<file path="src/rtl/axi_mem_arbiter.sv">
// Round-robin arbiter sharing one valid/ready memory port among NUM_REQ requesters.
// One transaction in flight; stalled handshakes are aborted after TIMEOUT cycles.
module axi_mem_arbiter #(
  parameter int unsigned NUM_REQ = 4,
  parameter int unsigned ADDR_W  = 32,
  parameter int unsigned DATA_W  = 32,
  parameter int unsigned TIMEOUT = 16
) (
  input  logic                        clk,
  input  logic                        rst,
  input  logic [NUM_REQ-1:0]          req_wr_valid,
  input  logic [NUM_REQ*ADDR_W-1:0]   req_wr_addr,
  input  logic [NUM_REQ*DATA_W-1:0]   req_wr_data,
  output logic [NUM_REQ-1:0]          req_wr_ready,
  input  logic [NUM_REQ-1:0]          req_rd_valid,
  input  logic [NUM_REQ*ADDR_W-1:0]   req_rd_addr,
  output logic [NUM_REQ-1:0]          req_rd_ready,
  output logic [NUM_REQ-1:0]          req_resp_valid,
  output logic [DATA_W-1:0]           req_rd_data,
  output logic                        mem_write_valid,
  output logic [ADDR_W-1:0]           mem_write_addr,
  output logic [DATA_W-1:0]           mem_write_data,
  input  logic                        mem_write_ready,
  output logic                        mem_read_valid,
  output logic [ADDR_W-1:0]           mem_read_addr,
  input  logic                        mem_read_ready,
  input  logic [DATA_W-1:0]           mem_read_data,
  output logic [$clog2(NUM_REQ)-1:0]  grant_id,
  output logic                        busy,
  output logic                        timeout_err,
  input  logic                        err_clr
);

  localparam int unsigned ID_W  = $clog2(NUM_REQ);
  localparam int unsigned CNT_W = $clog2(TIMEOUT + 1);

  typedef enum logic [1:0] {IDLE, WR_XFER, RD_XFER, RD_DATA} state_t;

  state_t              state_q, state_d;
  logic [ID_W-1:0]     last_q, last_d;
  logic [ID_W-1:0]     grant_q, grant_d;
  logic [ADDR_W-1:0]   addr_q, addr_d;
  logic [DATA_W-1:0]   data_q, data_d;
  logic [CNT_W-1:0]    cnt_q, cnt_d;
  logic [NUM_REQ-1:0]  resp_q, resp_d;
  logic [DATA_W-1:0]   rd_data_q, rd_data_d;
  logic                err_q, err_d;
  logic                err_set;
  logic [NUM_REQ-1:0]  pending;
  logic [NUM_REQ-1:0]  wr_ready_c, rd_ready_c;
  logic                found;
  logic [ID_W-1:0]     win;
  int unsigned         idx;
  logic                at_limit;

  logic [ADDR_W-1:0] wr_addr_a [NUM_REQ];
  logic [DATA_W-1:0] wr_data_a [NUM_REQ];
  logic [ADDR_W-1:0] rd_addr_a [NUM_REQ];

  for (genvar g = 0; g < NUM_REQ; g++) begin : g_unpack
    assign wr_addr_a[g] = req_wr_addr[g*ADDR_W +: ADDR_W];
    assign wr_data_a[g] = req_wr_data[g*DATA_W +: DATA_W];
    assign rd_addr_a[g] = req_rd_addr[g*ADDR_W +: ADDR_W];
  end

  assign pending  = req_wr_valid | req_rd_valid;
  assign at_limit = (cnt_q == CNT_W'(TIMEOUT - 1));

  // Round-robin pick: first pending requester after the last grantee, with wrap.
  always_comb begin
    found = 1'b0;
    win   = '0;
    idx   = 0;
    for (int unsigned k = 1; k <= NUM_REQ; k++) begin
      idx = (32'(last_q) + k) % NUM_REQ;
      if (!found && pending[ID_W'(idx)]) begin
        found = 1'b1;
        win   = ID_W'(idx);
      end
    end
  end

  // Next-state and datapath updates.
  always_comb begin
    state_d    = state_q;
    last_d     = last_q;
    grant_d    = grant_q;
    addr_d     = addr_q;
    data_d     = data_q;
    cnt_d      = cnt_q;
    resp_d     = '0;
    rd_data_d  = rd_data_q;
    err_set    = 1'b0;
    wr_ready_c = '0;
    rd_ready_c = '0;
    case (state_q)
      IDLE: begin
        if (found) begin
          last_d  = win;
          grant_d = win;
          cnt_d   = '0;
          if (req_wr_valid[win]) begin
            wr_ready_c[win] = 1'b1;
            addr_d          = wr_addr_a[win];
            data_d          = wr_data_a[win];
            state_d         = WR_XFER;
          end else begin
            rd_ready_c[win] = 1'b1;
            addr_d          = rd_addr_a[win];
            state_d         = RD_XFER;
          end
        end
      end
      WR_XFER: begin
        if (mem_write_ready) begin
          resp_d[last_q] = 1'b1;
          state_d        = IDLE;
        end else if (at_limit) begin
          resp_d[last_q] = 1'b1;
          err_set        = 1'b1;
          state_d        = IDLE;
        end else begin
          cnt_d = cnt_q + CNT_W'(1);
        end
      end
      RD_XFER: begin
        if (mem_read_ready) begin
          state_d = RD_DATA;
        end else if (at_limit) begin
          resp_d[last_q] = 1'b1;
          rd_data_d      = DATA_W'(32'hDEADBEEF);
          err_set        = 1'b1;
          state_d        = IDLE;
        end else begin
          cnt_d = cnt_q + CNT_W'(1);
        end
      end
      RD_DATA: begin
        rd_data_d      = mem_read_data;
        resp_d[last_q] = 1'b1;
        state_d        = IDLE;
      end
      default: state_d = IDLE;
    endcase
    err_d = err_set ? 1'b1 : (err_clr ? 1'b0 : err_q);
  end

  always_ff @(posedge clk or posedge rst) begin
    if (rst) begin
      state_q   <= IDLE;
      last_q    <= ID_W'(NUM_REQ - 1);
      grant_q   <= '0;
      addr_q    <= '0;
      data_q    <= '0;
      cnt_q     <= '0;
      resp_q    <= '0;
      rd_data_q <= '0;
      err_q     <= 1'b0;
    end else begin
      state_q   <= state_d;
      last_q    <= last_d;
      grant_q   <= grant_d;
      addr_q    <= addr_d;
      data_q    <= data_d;
      cnt_q     <= cnt_d;
      resp_q    <= resp_d;
      rd_data_q <= rd_data_d;
      err_q     <= err_d;
    end
  end

  // Accept strobes are combinational from IDLE and forced low while in reset.
  assign req_wr_ready    = wr_ready_c & ~{NUM_REQ{rst}};
  assign req_rd_ready    = rd_ready_c & ~{NUM_REQ{rst}};
  assign req_resp_valid  = resp_q;
  assign req_rd_data     = rd_data_q;
  assign mem_write_valid = (state_q == WR_XFER);
  assign mem_write_addr  = addr_q;
  assign mem_write_data  = data_q;
  assign mem_read_valid  = (state_q == RD_XFER);
  assign mem_read_addr   = addr_q;
  assign grant_id        = grant_q;
  assign busy            = (state_q != IDLE);
  assign timeout_err     = err_q;

endmodule

</file>
<file path="config.mk">
export PLATFORM = ihp-sg13g2
export DESIGN_NAME = axi_mem_arbiter
export DESIGN_NICKNAME = d
export VERILOG_FILES = /design/src/rtl/axi_mem_arbiter.sv
export SDC_FILE = /design/constraint.sdc
export NUM_CORES = 1
export LEC_CHECK = 0
export BUFFER_PORTS_ARGS = -buffer_cell sg13g2_buf_2
export CAP_MARGIN = 0
export CORE_MARGIN = 20
export CORE_UTILIZATION = 45
export DETAILED_ROUTE_END_ITERATION = 6
export PLACE_DENSITY = 0.83
export SLEW_MARGIN = 20
export SYNTH_ARGS = -nofsm -noshare
export SYNTH_HDL_FRONTEND = slang
export SYNTH_SLANG_ARGS = --single-unit
</file>
<file path="constraint.sdc">
create_clock -name clk -period 6.9 [get_ports clk]
set_clock_uncertainty 0.15 [all_clocks]
set_input_delay 0.345 -clock clk [delete_from_list [all_inputs] [get_ports clk]]
set_output_delay 0.345 -clock clk [all_outputs]
set_load 0.05 [all_outputs]
</file>
# [Word-level counts from Yosys, hierarchy flattened]
# Cells that the tools add are included.
# Widths: inputs -> output; s select.
[classes] addsub=5 n_lt_le_gt_ge=9 eq_ne=8 mux=62 bitwise_logic=5 reduce_logical=17
[ops] cell="$mux 32" count=9
[ops] cell="$bmux 32 s2" count=3
[ops] cell="$pmux 32 s2" count=1
[ops] cell="$mux 4" count=9
[ops] cell="$mux 5" count=4
[ops] cell="$lt 2x3->1 const B" count=6
[ops] cell="$mux 2" count=9
[ops] cell="$mux 1" count=16
[ops] cell="$pmux 5 s3" count=1
[ops] cell="$pmux 4 s3" count=1
[ops] cell="$bmux 1 s2" count=5
[ops] cell="$and 4x4->4" count=2
[ops] cell="$pmux 2 s4" count=1
[ops] cell="$ne 2x2->1 const B" count=3
[ops] cell="$reduce_and 3->1" count=2
[ops] cell="$reduce_bool 2->1" count=3
[ops] cell="$add 5x1->5 const B" count=1
[ops] cell="$eq 5x4->1 const B" count=1
[ops] cell="$logic_and 1x1->1" count=5
[ops] cell="$add 2x1->2 const B" count=2
[ops] cell="$add 2x2->2 const B" count=2
[ops] cell="$demux 1 s2" count=2
[ops] cell="$eq 2x2->1 const B" count=2
[ops] cell="$ge 2x1->1 const B" count=2
[ops] cell="12 further kinds" count=14
[totals] register_bits=112 in_bits=429 output_inout_bits=146 elab_cells=115

# [Logic depth before layout (Yosys ltp)]
# Gate-level depths: netlist of run 1.
[logic_depth] ltp_word=21 ltp_mapped=11 mapped_depth_nobuf=7

# [Worst setup path after synthesis of run 1]
# No wires, ideal clock.
[synth_path] path_kind="input port to output port" start="in req_wr_valid[0]" end="out req_rd_ready[0]" arrival_time_ns=1.996 t_required_ns=6.405 setup_slack_ns=4.409 path_stages=10 n_path_buf=4 path_cell_list="buf_4 nor4_2 nor2_2 a221oi_1 buf_2 a21oi_2 and2_1 buf_8 buf_2 nor4_1"
[synth_between] elab_chain_cells=21 word_cells_on_any_way=34 cone_classes="order compare: 2; mux: 23; bitwise: 2; reduce/logical: 7"
[synth_lines] element="from (decl)" line="11" source="input logic [NUM_REQ-1:0] req_wr_valid,"
[synth_lines] element="$or 4x4->4" line="66" source="assign pending = req_wr_valid | req_rd_valid;"
[synth_lines] element="$bmux 1 s2" line="76" source="if (!found && pending[ID_W'(idx)]) begin"
[synth_lines] element="$mux 1 (not written as such)" line="76"
[synth_lines] element="$mux 1" line="76"
[synth_lines] element="$logic_not 1->1" line="76"
[synth_lines] element="$logic_and 1x1->1" line="76"
[synth_lines] element="$mux 1" line="76"
[synth_lines] element="$logic_not 1->1" line="76"
[synth_lines] element="[... 5 more ...]"
[synth_lines] element="$lt 2x3->1 (not written as such) or $ge 2x1->1 (tied branches)" line="108" source="rd_ready_c[win] = 1'b1;"
[synth_lines] element="$logic_and 1x1->1 (not written as such)" line="108"
[synth_lines] element="$mux 1 (not written as such)" line="108"
[synth_lines] element="$demux 1 s2" line="108"
[synth_lines] element="$mux 4" line="102" source="if (req_wr_valid[win]) begin"
[synth_lines] element="$mux 4 (*)" line="98" source="if (found) begin"
[synth_lines] element="$mux 4 (*)" line="96" source="case (state_q)"
[synth_lines] element="$and 4x4->4 (*)" line="174" source="assign req_rd_ready = rd_ready_c & ~{NUM_REQ{rst}};"
[synth_lines] element="to (decl)" line="17" source="output logic [NUM_REQ-1:0] req_rd_ready,"
# Mark *: on every way between the ends. The rest lies on a longest branch, timed or not. The select of a mux whose other input is x is not followed.

# [Worst setup path after layout of run 1]
[layout_path] start="reg last_q[0]" end="out req_rd_ready[0]"
[layout_between] elab_chain_cells=21 word_cells_on_any_way=37 cone_classes="add/sub: 4; order compare: 2; mux: 23; bitwise: 1; reduce/logical: 7"
[layout_lines] element="from (decl)" line="40" source="logic [ID_W-1:0] last_q, last_d;"
[layout_lines] element="from (signal assigned)" line="151" source="last_q <= ID_W'(NUM_REQ - 1);"
[layout_lines] element="from (signal assigned)" line="161" source="last_q <= last_d;"
[layout_lines] element="$add 2x1->2" line="75" source="idx = (32'(last_q) + k) % NUM_REQ;"
[layout_lines] element="$bmux 1 s2" line="76"
[layout_lines] element="$mux 1 (not written as such)" line="76"
[layout_lines] element="$mux 1" line="76"
[layout_lines] element="$logic_not 1->1" line="76"
[layout_lines] element="$logic_and 1x1->1" line="76"
[layout_lines] element="$mux 1" line="76"
[layout_lines] element="$logic_not 1->1" line="76"
[layout_lines] element="[... 5 more ...]"
[layout_lines] element="$lt 2x3->1 (not written as such) or $ge 2x1->1 (tied branches)" line="108"
[layout_lines] element="$logic_and 1x1->1 (not written as such)" line="108"
[layout_lines] element="$mux 1 (not written as such)" line="108"
[layout_lines] element="$demux 1 s2" line="108"
[layout_lines] element="$mux 4" line="102"
[layout_lines] element="$mux 4 (*)" line="98"
[layout_lines] element="$mux 4 (*)" line="96"
[layout_lines] element="$and 4x4->4 (*)" line="174"
# Marks and branches as above.

==> results of run 1 <==
==> flip-flops by register name (all words and copies together) (netlist names) <==
| name | cells |
|---|---|
| cnt_q | 5 |
| grant_id | 2 |
| last_q | 2 |
| mem_read_addr | 32 |
| mem_write_data | 32 |
| req_rd_data | 32 |
| req_resp_valid | 4 |
| state_q | 2 |
| timeout_err | 1 |
==> logic make-up after synthesis <==
kind of cell	synth area share [%]
compound gates	12.5
xor+xnor	0.313
simple gates	9.87
buf+inv	11.8
flops	39.4
mux	26.2
==> power by group through the flow <==
stage | combinational, mW | clock [mW] | sequential (mW)
floorplan | 1.58 | 0 | 1.86
global placement | 2.56 | 0 | 1.45
detailed placement | 2.61 | 0 | 1.45
CTS | 2.61 | 0.533 | 1.45
global route | 2.76 | 0.555 | 1.47
finish | 2.61 | 0.526 | 1.45
==> cell type report <==
class / instances / area, um2 / share of cell area (%)
clock buffer: 17 / 749 / 3.84
inverter: 115 / 626 / 3.20
multi-input combinational: 448 / 6810 / 34.9
sequential: 112 / 5490 / 28.1
timing repair buffer: 664 / 5860 / 30.0
==> worst register-to-register path: stages, from the launching register on <==
cell and delay [ns]:
dfrbpq_1 0.24, buf_1 0.19, o21ai_1 0.14, a221oi_1 0.72, buf_1 0.38, buf_1 0.20
buf_1 0.20, buf_1 0.19, buf_1 0.27, mux4_1 0.19, mux2_1 0.12
==> per-layer routing <==
metal	global-route usage, %	up-vias	wire (um)	part of all wire (%)
Metal2	35.1	3950	26100	51
Metal1	-	4098	-	-
Metal5	0	-	8	0.016
Metal3	22.1	341	22700	44
Metal4	0.201	4	2440	4.8
==> per-stage QoR <==
| stage | instances | total power, mW | area, um2 | hold WS [ns] | util [%] |
|---|---|---|---|---|---|
| after global routing | 1356 | 4.79 | 19500 | 0.0281 | 65.4 |
| after CTS | 1356 | 4.59 | 19500 | 0.0311 | 65.4 |
| after floorplan | 778 | 3.44 | 13900 | 0.103 | - |
| after detailed placement | 1339 | 4.06 | 18800 | 0.126 | 62.9 |
| after global placement | 1339 | 4.01 | 18800 | 0.117 | 62.9 |
| final | 1356 | 4.59 | 19500 | 0.0715 | 65.4 |
==> cells in the mapped netlist, drive strengths merged (4+ instances only) <==
cell type | instances | area share (%)
and2 | 5 | 0.33
nor4 | 15 | 1.4
inv | 115 | 4.5
a22oi | 104 | 8.1
nand2 | 38 | 2.0
or2 | 6 | 0.39
mux4 | 60 | 16
buf | 103 | 7.3
mux2 | 75 | 9.8
a221oi | 19 | 2.0
a21oi | 19 | 1.3
nand2b | 28 | 1.8
nor2b | 4 | 0.26
dfrbpq | 112 | 39
nor3 | 4 | 0.31
nand3 | 7 | 0.46
nand4 | 13 | 1.0
nor2 | 27 | 1.5
o21ai | 16 | 1.0
==> worst min path at each step <==
| stage | start | endpoint | cells past startpoint |
|---|---|---|---|
| final | mem_read_data[19] | req_rd_data[19] | 3 |
| after global routing | mem_read_data[16] | req_rd_data[16] | 3 |
| after CTS | mem_read_data[30] | req_rd_data[30] | 3 |
| after detailed placement | state_q[0] | state_q[1] | 1 |
| after global placement | cnt_q[4] | cnt_q[4] | 1 |
| after floorplan | state_q[0] | state_q[1] | 1 |
==> results.sh, run 1 <==
export IMPL_status="finished with violations"
export IMPL_violations="max-fanout violations"
export IMPL_cts_buffers=17
export IMPL_dieArea_um2=46600
export IMPL_worst_path_buf_inv=4
export IMPL_swShare_pct=39.3
export IMPL_cap_violations=0
export IMPL_post_synth_cell_area_avg_um2=17.9
export IMPL_antenna_cells=0
export IMPL_cp_max_fo=8
export IMPL_critPathTopFamily="compound AO/OA/AOI/OAI gates"
export IMPL_cpMaxStageDelayCell="a221oi_1"
export IMPL_required_ns=6.40
export IMPL_antenna_found_initial=0
export IMPL_core_um2=29900
export IMPL_ys_flop_type="dfrbpq_1"
export IMPL_via_per_inst=6.19
export IMPL_vdd_ir_drop_max_mv=2.49
export IMPL_io_pins=575
export IMPL_grt_pass1_wl_mm=70.9
export IMPL_gr_usage_all_layers_pct=14.0
export IMPL_setup_viol=0
export IMPL_layout_drive_gt1_share_pct=44.2
export IMPL_finalHoldViolations=0
export IMPL_synthesis_area_um2=13900
export IMPL_timing_reg2reg_setup_slack_ns=3.78
export IMPL_max_freq_mhz=311
export IMPL_cp_endpoint="req_rd_ready[0]"
export IMPL_fill_cells=1441
export IMPL_p_clk_share_pct=11.5
export IMPL_worst_slack_ns=3.69
export IMPL_final_common_cell="buf_2"
export IMPL_ys_seq_area_share_pct=39.4
export IMPL_htreeDepth=4
export IMPL_slew_headroom_pct=65.7
export IMPL_dr_pass1_iters=5
export IMPL_crit_path_start="last_q[0]"
export IMPL_fin_crit_sh_pct=46.5
export IMPL_internal_power_mw=2.79
export IMPL_seqPwrFrac_pct=31.6
export IMPL_cts_clk_slew_worst_paths_ns=0.03
export IMPL_synth_cell_types=32
export IMPL_wl_mm=51.3
export IMPL_worstSetupEndpointType="output pin"
export IMPL_drv_slew=0
export IMPL_cp_start_kind="flop"
export IMPL_first_global_vias=8537
export IMPL_rr_endpoint="mem_write_data[20]"
export IMPL_gp_congestion=0.719
export IMPL_regToRegStartpoint="last_q[0]"
export IMPL_ff2ff_path_depth=10
export IMPL_synth_seq_cells=112
export IMPL_crit_type="reg -> out"
export IMPL_slowest_delay_ns=0.72
export IMPL_tightest_slew_ns=0.861
export IMPL_rsz0062_at_grt="false"
export IMPL_wl_per_cell_um=37.8
export IMPL_area_growth_pct=40.2
export IMPL_via_count=8393
export IMPL_drv_fanout=1
export IMPL_post_cts_setup_buffers=0
export IMPL_syn_inst=778
export IMPL_max_clock_path_buffers=2
export IMPL_nWellTaps=0
export IMPL_post_place_ws_ns=3.58
export IMPL_power_density_nw_per_um2=235
export IMPL_core_rowCount=45
export IMPL_drt_iter0_drc=597
export IMPL_hold_buffers=0
export IMPL_overflow=0
export IMPL_dpl_hpwl_mm=44.8
export IMPL_synth_nets=1207
export IMPL_drc=0
export IMPL_grt_max_degree=17
export IMPL_path_cells="buf_1 -> o21ai_1 -> a221oi_1 -> a21oi_2 -> and2_1 -> buf_1 -> buf_1 -> nor4_1 -> buf_2"
export IMPL_cts_tree="done"
export IMPL_cts_sinks=112
export IMPL_tns_ns=0
export IMPL_leakage_nw=810
export IMPL_yosysWarningCount=1
export IMPL_ant_nets=0
export IMPL_cts_resized=0
export IMPL_arrival_ns=2.72
export IMPL_final_min_clock_period_ns=3.21
export IMPL_die_h_um=216
export IMPL_fin_nets=1787
export IMPL_cts_root_buf="buf_8"
export IMPL_clock_latency_ns=0.30
export IMPL_start_util_pct=46.6
export IMPL_power_frac_comb_pct=56.9
export IMPL_power_switching_mw=1.80
export IMPL_cp_common_cell="buf_1"
export IMPL_dieWidth_um=216
export IMPL_min_path_type="in -> reg"
export IMPL_cp_num_cells=9
export IMPL_layout_common_cells="buf_2 (574), inv_1 (115), dfrbpq_1 (112)"
export IMPL_portBuffers=574
No activity file was read; power rests on OpenSTA's default activity.
==> run 2: changes to the inputs <==
--- a/config.mk
+++ b/config.mk
@@ -8,9 +8,9 @@
 export BUFFER_PORTS_ARGS = -buffer_cell sg13g2_buf_2
 export CAP_MARGIN = 0
 export CORE_MARGIN = 20
-export CORE_UTILIZATION = 45
+export CORE_UTILIZATION = 41
 export DETAILED_ROUTE_END_ITERATION = 6
-export PLACE_DENSITY = 0.83
+export PLACE_DENSITY = 0.79
 export SLEW_MARGIN = 20
 export SYNTH_ARGS = -nofsm -noshare
 export SYNTH_HDL_FRONTEND = slang
==> constraint.sdc (replaced) <==
create_clock -name clk -period 2.8 [get_ports clk]
set_clock_uncertainty 0.15 [all_clocks]
set_input_delay 0.14 -clock clk [delete_from_list [all_inputs] [get_ports clk]]
set_output_delay 0.14 -clock clk [all_outputs]
set_load 0.05 [all_outputs]
==> results.sh, run 2 (synthesized netlist as in run 1, its figures left out) <==
export IMPL_required_ns=2.83
export IMPL_fill_cells=1660
export IMPL_cp_max_fo=8
export IMPL_leakage_nw=977
export IMPL_fin_nets=1858
export IMPL_ant_nets=0
export IMPL_portBuffers=574
export IMPL_cts_root_buf="buf_8"
export IMPL_tightest_slew_ns=0.507
export IMPL_via_per_inst=6.17
export IMPL_cp_start_kind="flop"
export IMPL_first_global_vias=9050
export IMPL_cap_violations=0
export IMPL_die_h_um=224
export IMPL_dpl_hpwl_mm=44.2
export IMPL_htreeDepth=4
export IMPL_overflow=0
export IMPL_cts_sinks=112
export IMPL_area_growth_pct=48.1
export IMPL_via_count=8798
export IMPL_gp_congestion=0.698
export IMPL_max_freq_mhz=387
export IMPL_nWellTaps=0
export IMPL_cts_tree="done"
export IMPL_vdd_ir_drop_max_mv=17.3
export IMPL_rsz0062_at_grt="false"
export IMPL_antenna_found_initial=0
export IMPL_multi_input_area_um2=6810
export IMPL_clock_latency_ns=0.30
export IMPL_core_um2=33400
export IMPL_dieArea_um2=50300
export IMPL_cts_clk_slew_worst_paths_ns=0.03
export IMPL_worstSetupEndpointType="flop"
export IMPL_setup_viol=0
export IMPL_final_area_um2=20600
export IMPL_cts_resized=0
export IMPL_final_seq_area_um2=5490
export IMPL_wl_per_cell_um=38.0
export IMPL_final_min_clock_period_ns=2.59
export IMPL_antenna_cells=0
export IMPL_dieWidth_um=224
export IMPL_final_common_cell="buf_2"
export IMPL_fin_crit_sh_pct=92.4
export IMPL_drv_fanout=1
export IMPL_postPlaceCellArea_um2=18900
export IMPL_gr_usage_all_layers_pct=13.9
export IMPL_arrival_ns=2.62
export IMPL_drt_iter0_drc=717
export IMPL_wl_mm=54.2
export IMPL_power_density_nw_per_um2=563
export IMPL_tns_ns=0
export IMPL_grt_max_degree=17
export IMPL_finalHoldViolations=0
export IMPL_fin_util_pct=61.9
export IMPL_grt_pass1_wl_mm=76.7
export IMPL_drv_slew=0
export IMPL_p_total_mw=11.6
export IMPL_min_path_type="in -> reg"
export IMPL_dr_pass1_iters=4
export IMPL_slew_headroom_pct=79.8
export IMPL_layout_drive_gt1_share_pct=42.8
export IMPL_status="finished with violations"
export IMPL_layout_common_cells="buf_2 (580), inv_1 (115), dfrbpq_1 (112)"
export IMPL_io_pins=575
export IMPL_core_rowCount=48
export IMPL_start_util_pct=41.8
export IMPL_drc=0
export IMPL_violations="max-fanout violations"
export IMPL_max_clock_path_buffers=2
export IMPL_cts_buffers=17
export IMPL_crit_type="reg -> reg"
## run 2: cell count changes in the layout (fill, tap and decap cells not counted)
| cell | change |
|---|---|
| buf_8 | +2 |
| buf_4 | +3 |
| buf_1 | +2 |
| dlygate4sd3_1 | +58 |
| buf_2 | +6 |
## run 2: final cells by class
cell class,count,area share [%]
inverter,115,3.03
sequential,112,26.6
timing repair buffer,735,33.8
clock buffer,17,3.63
multi-input combinational,448,33.0
## run 2: metrics by stage
step                hold slack, ns  worst slack [ns]  instances
floorplan                   0.0856             0.223        778
global placement             0.117             0.517       1349
detailed placement           0.118             0.439       1349
CTS                        0.00857             0.164       1424
global route               0.00963           0.00746       1427
finish                      0.0185             0.213       1427
## run 2: critical path, cell delays in order, from the launching register on
cell,delay (ns)
dfrbpq_1,0.24
buf_1,0.16
nor3_1,0.07
a221oi_1,0.17
nor3_1,0.08
nor4_2,0.16
and2_1,0.21
buf_1,0.21
nand4_1,0.13
dlygate4sd3_1,0.42
a22oi_1,0.07
dlygate4sd3_1,0.37
## run 2: report_power, final
group,total (mW),internal (mW),switching [mW]
Clock,1.32,0.856,0.459
Sequential,3.59,3.23,0.363
Combinational,6.72,3.01,3.71
## run 2: worst paths after layout
path                                       from  cells after the start            endpoint  slack (ns)
worst max-delay path                  last_q[1]                     11   mem_read_addr[30]        0.21
worst min-delay path            req_rd_addr[81]                      5   mem_read_addr[17]        0.02
worst max register to register        last_q[1]                     11   mem_read_addr[30]        0.21
worst min register to register         cnt_q[4]                      1            cnt_q[4]        0.13
max in group asynchronous                   rst                      5  mem_write_data[26]        1.58
min in group asynchronous                   rst                      2            cnt_q[4]        0.11
## run 2: repair_timing
item,4_1_cts,5_1_grt
setup buffers,0,3
endpoints found under the hold margin,47,0
hold buffers,58,0
setup endpoints to repair,0,1
## run 2: layer usage
layer | part of all wire [%] | global-route usage (%) | wire, um | up-vias
Metal5 | 0.033 | 0 | 18 | -
Metal4 | 5.7 | 1.05 | 3090 | 6
Metal3 | 44 | 21.4 | 23700 | 421
Metal2 | 51 | 34.5 | 27500 | 4138
Metal1 | - | - | - | 4233
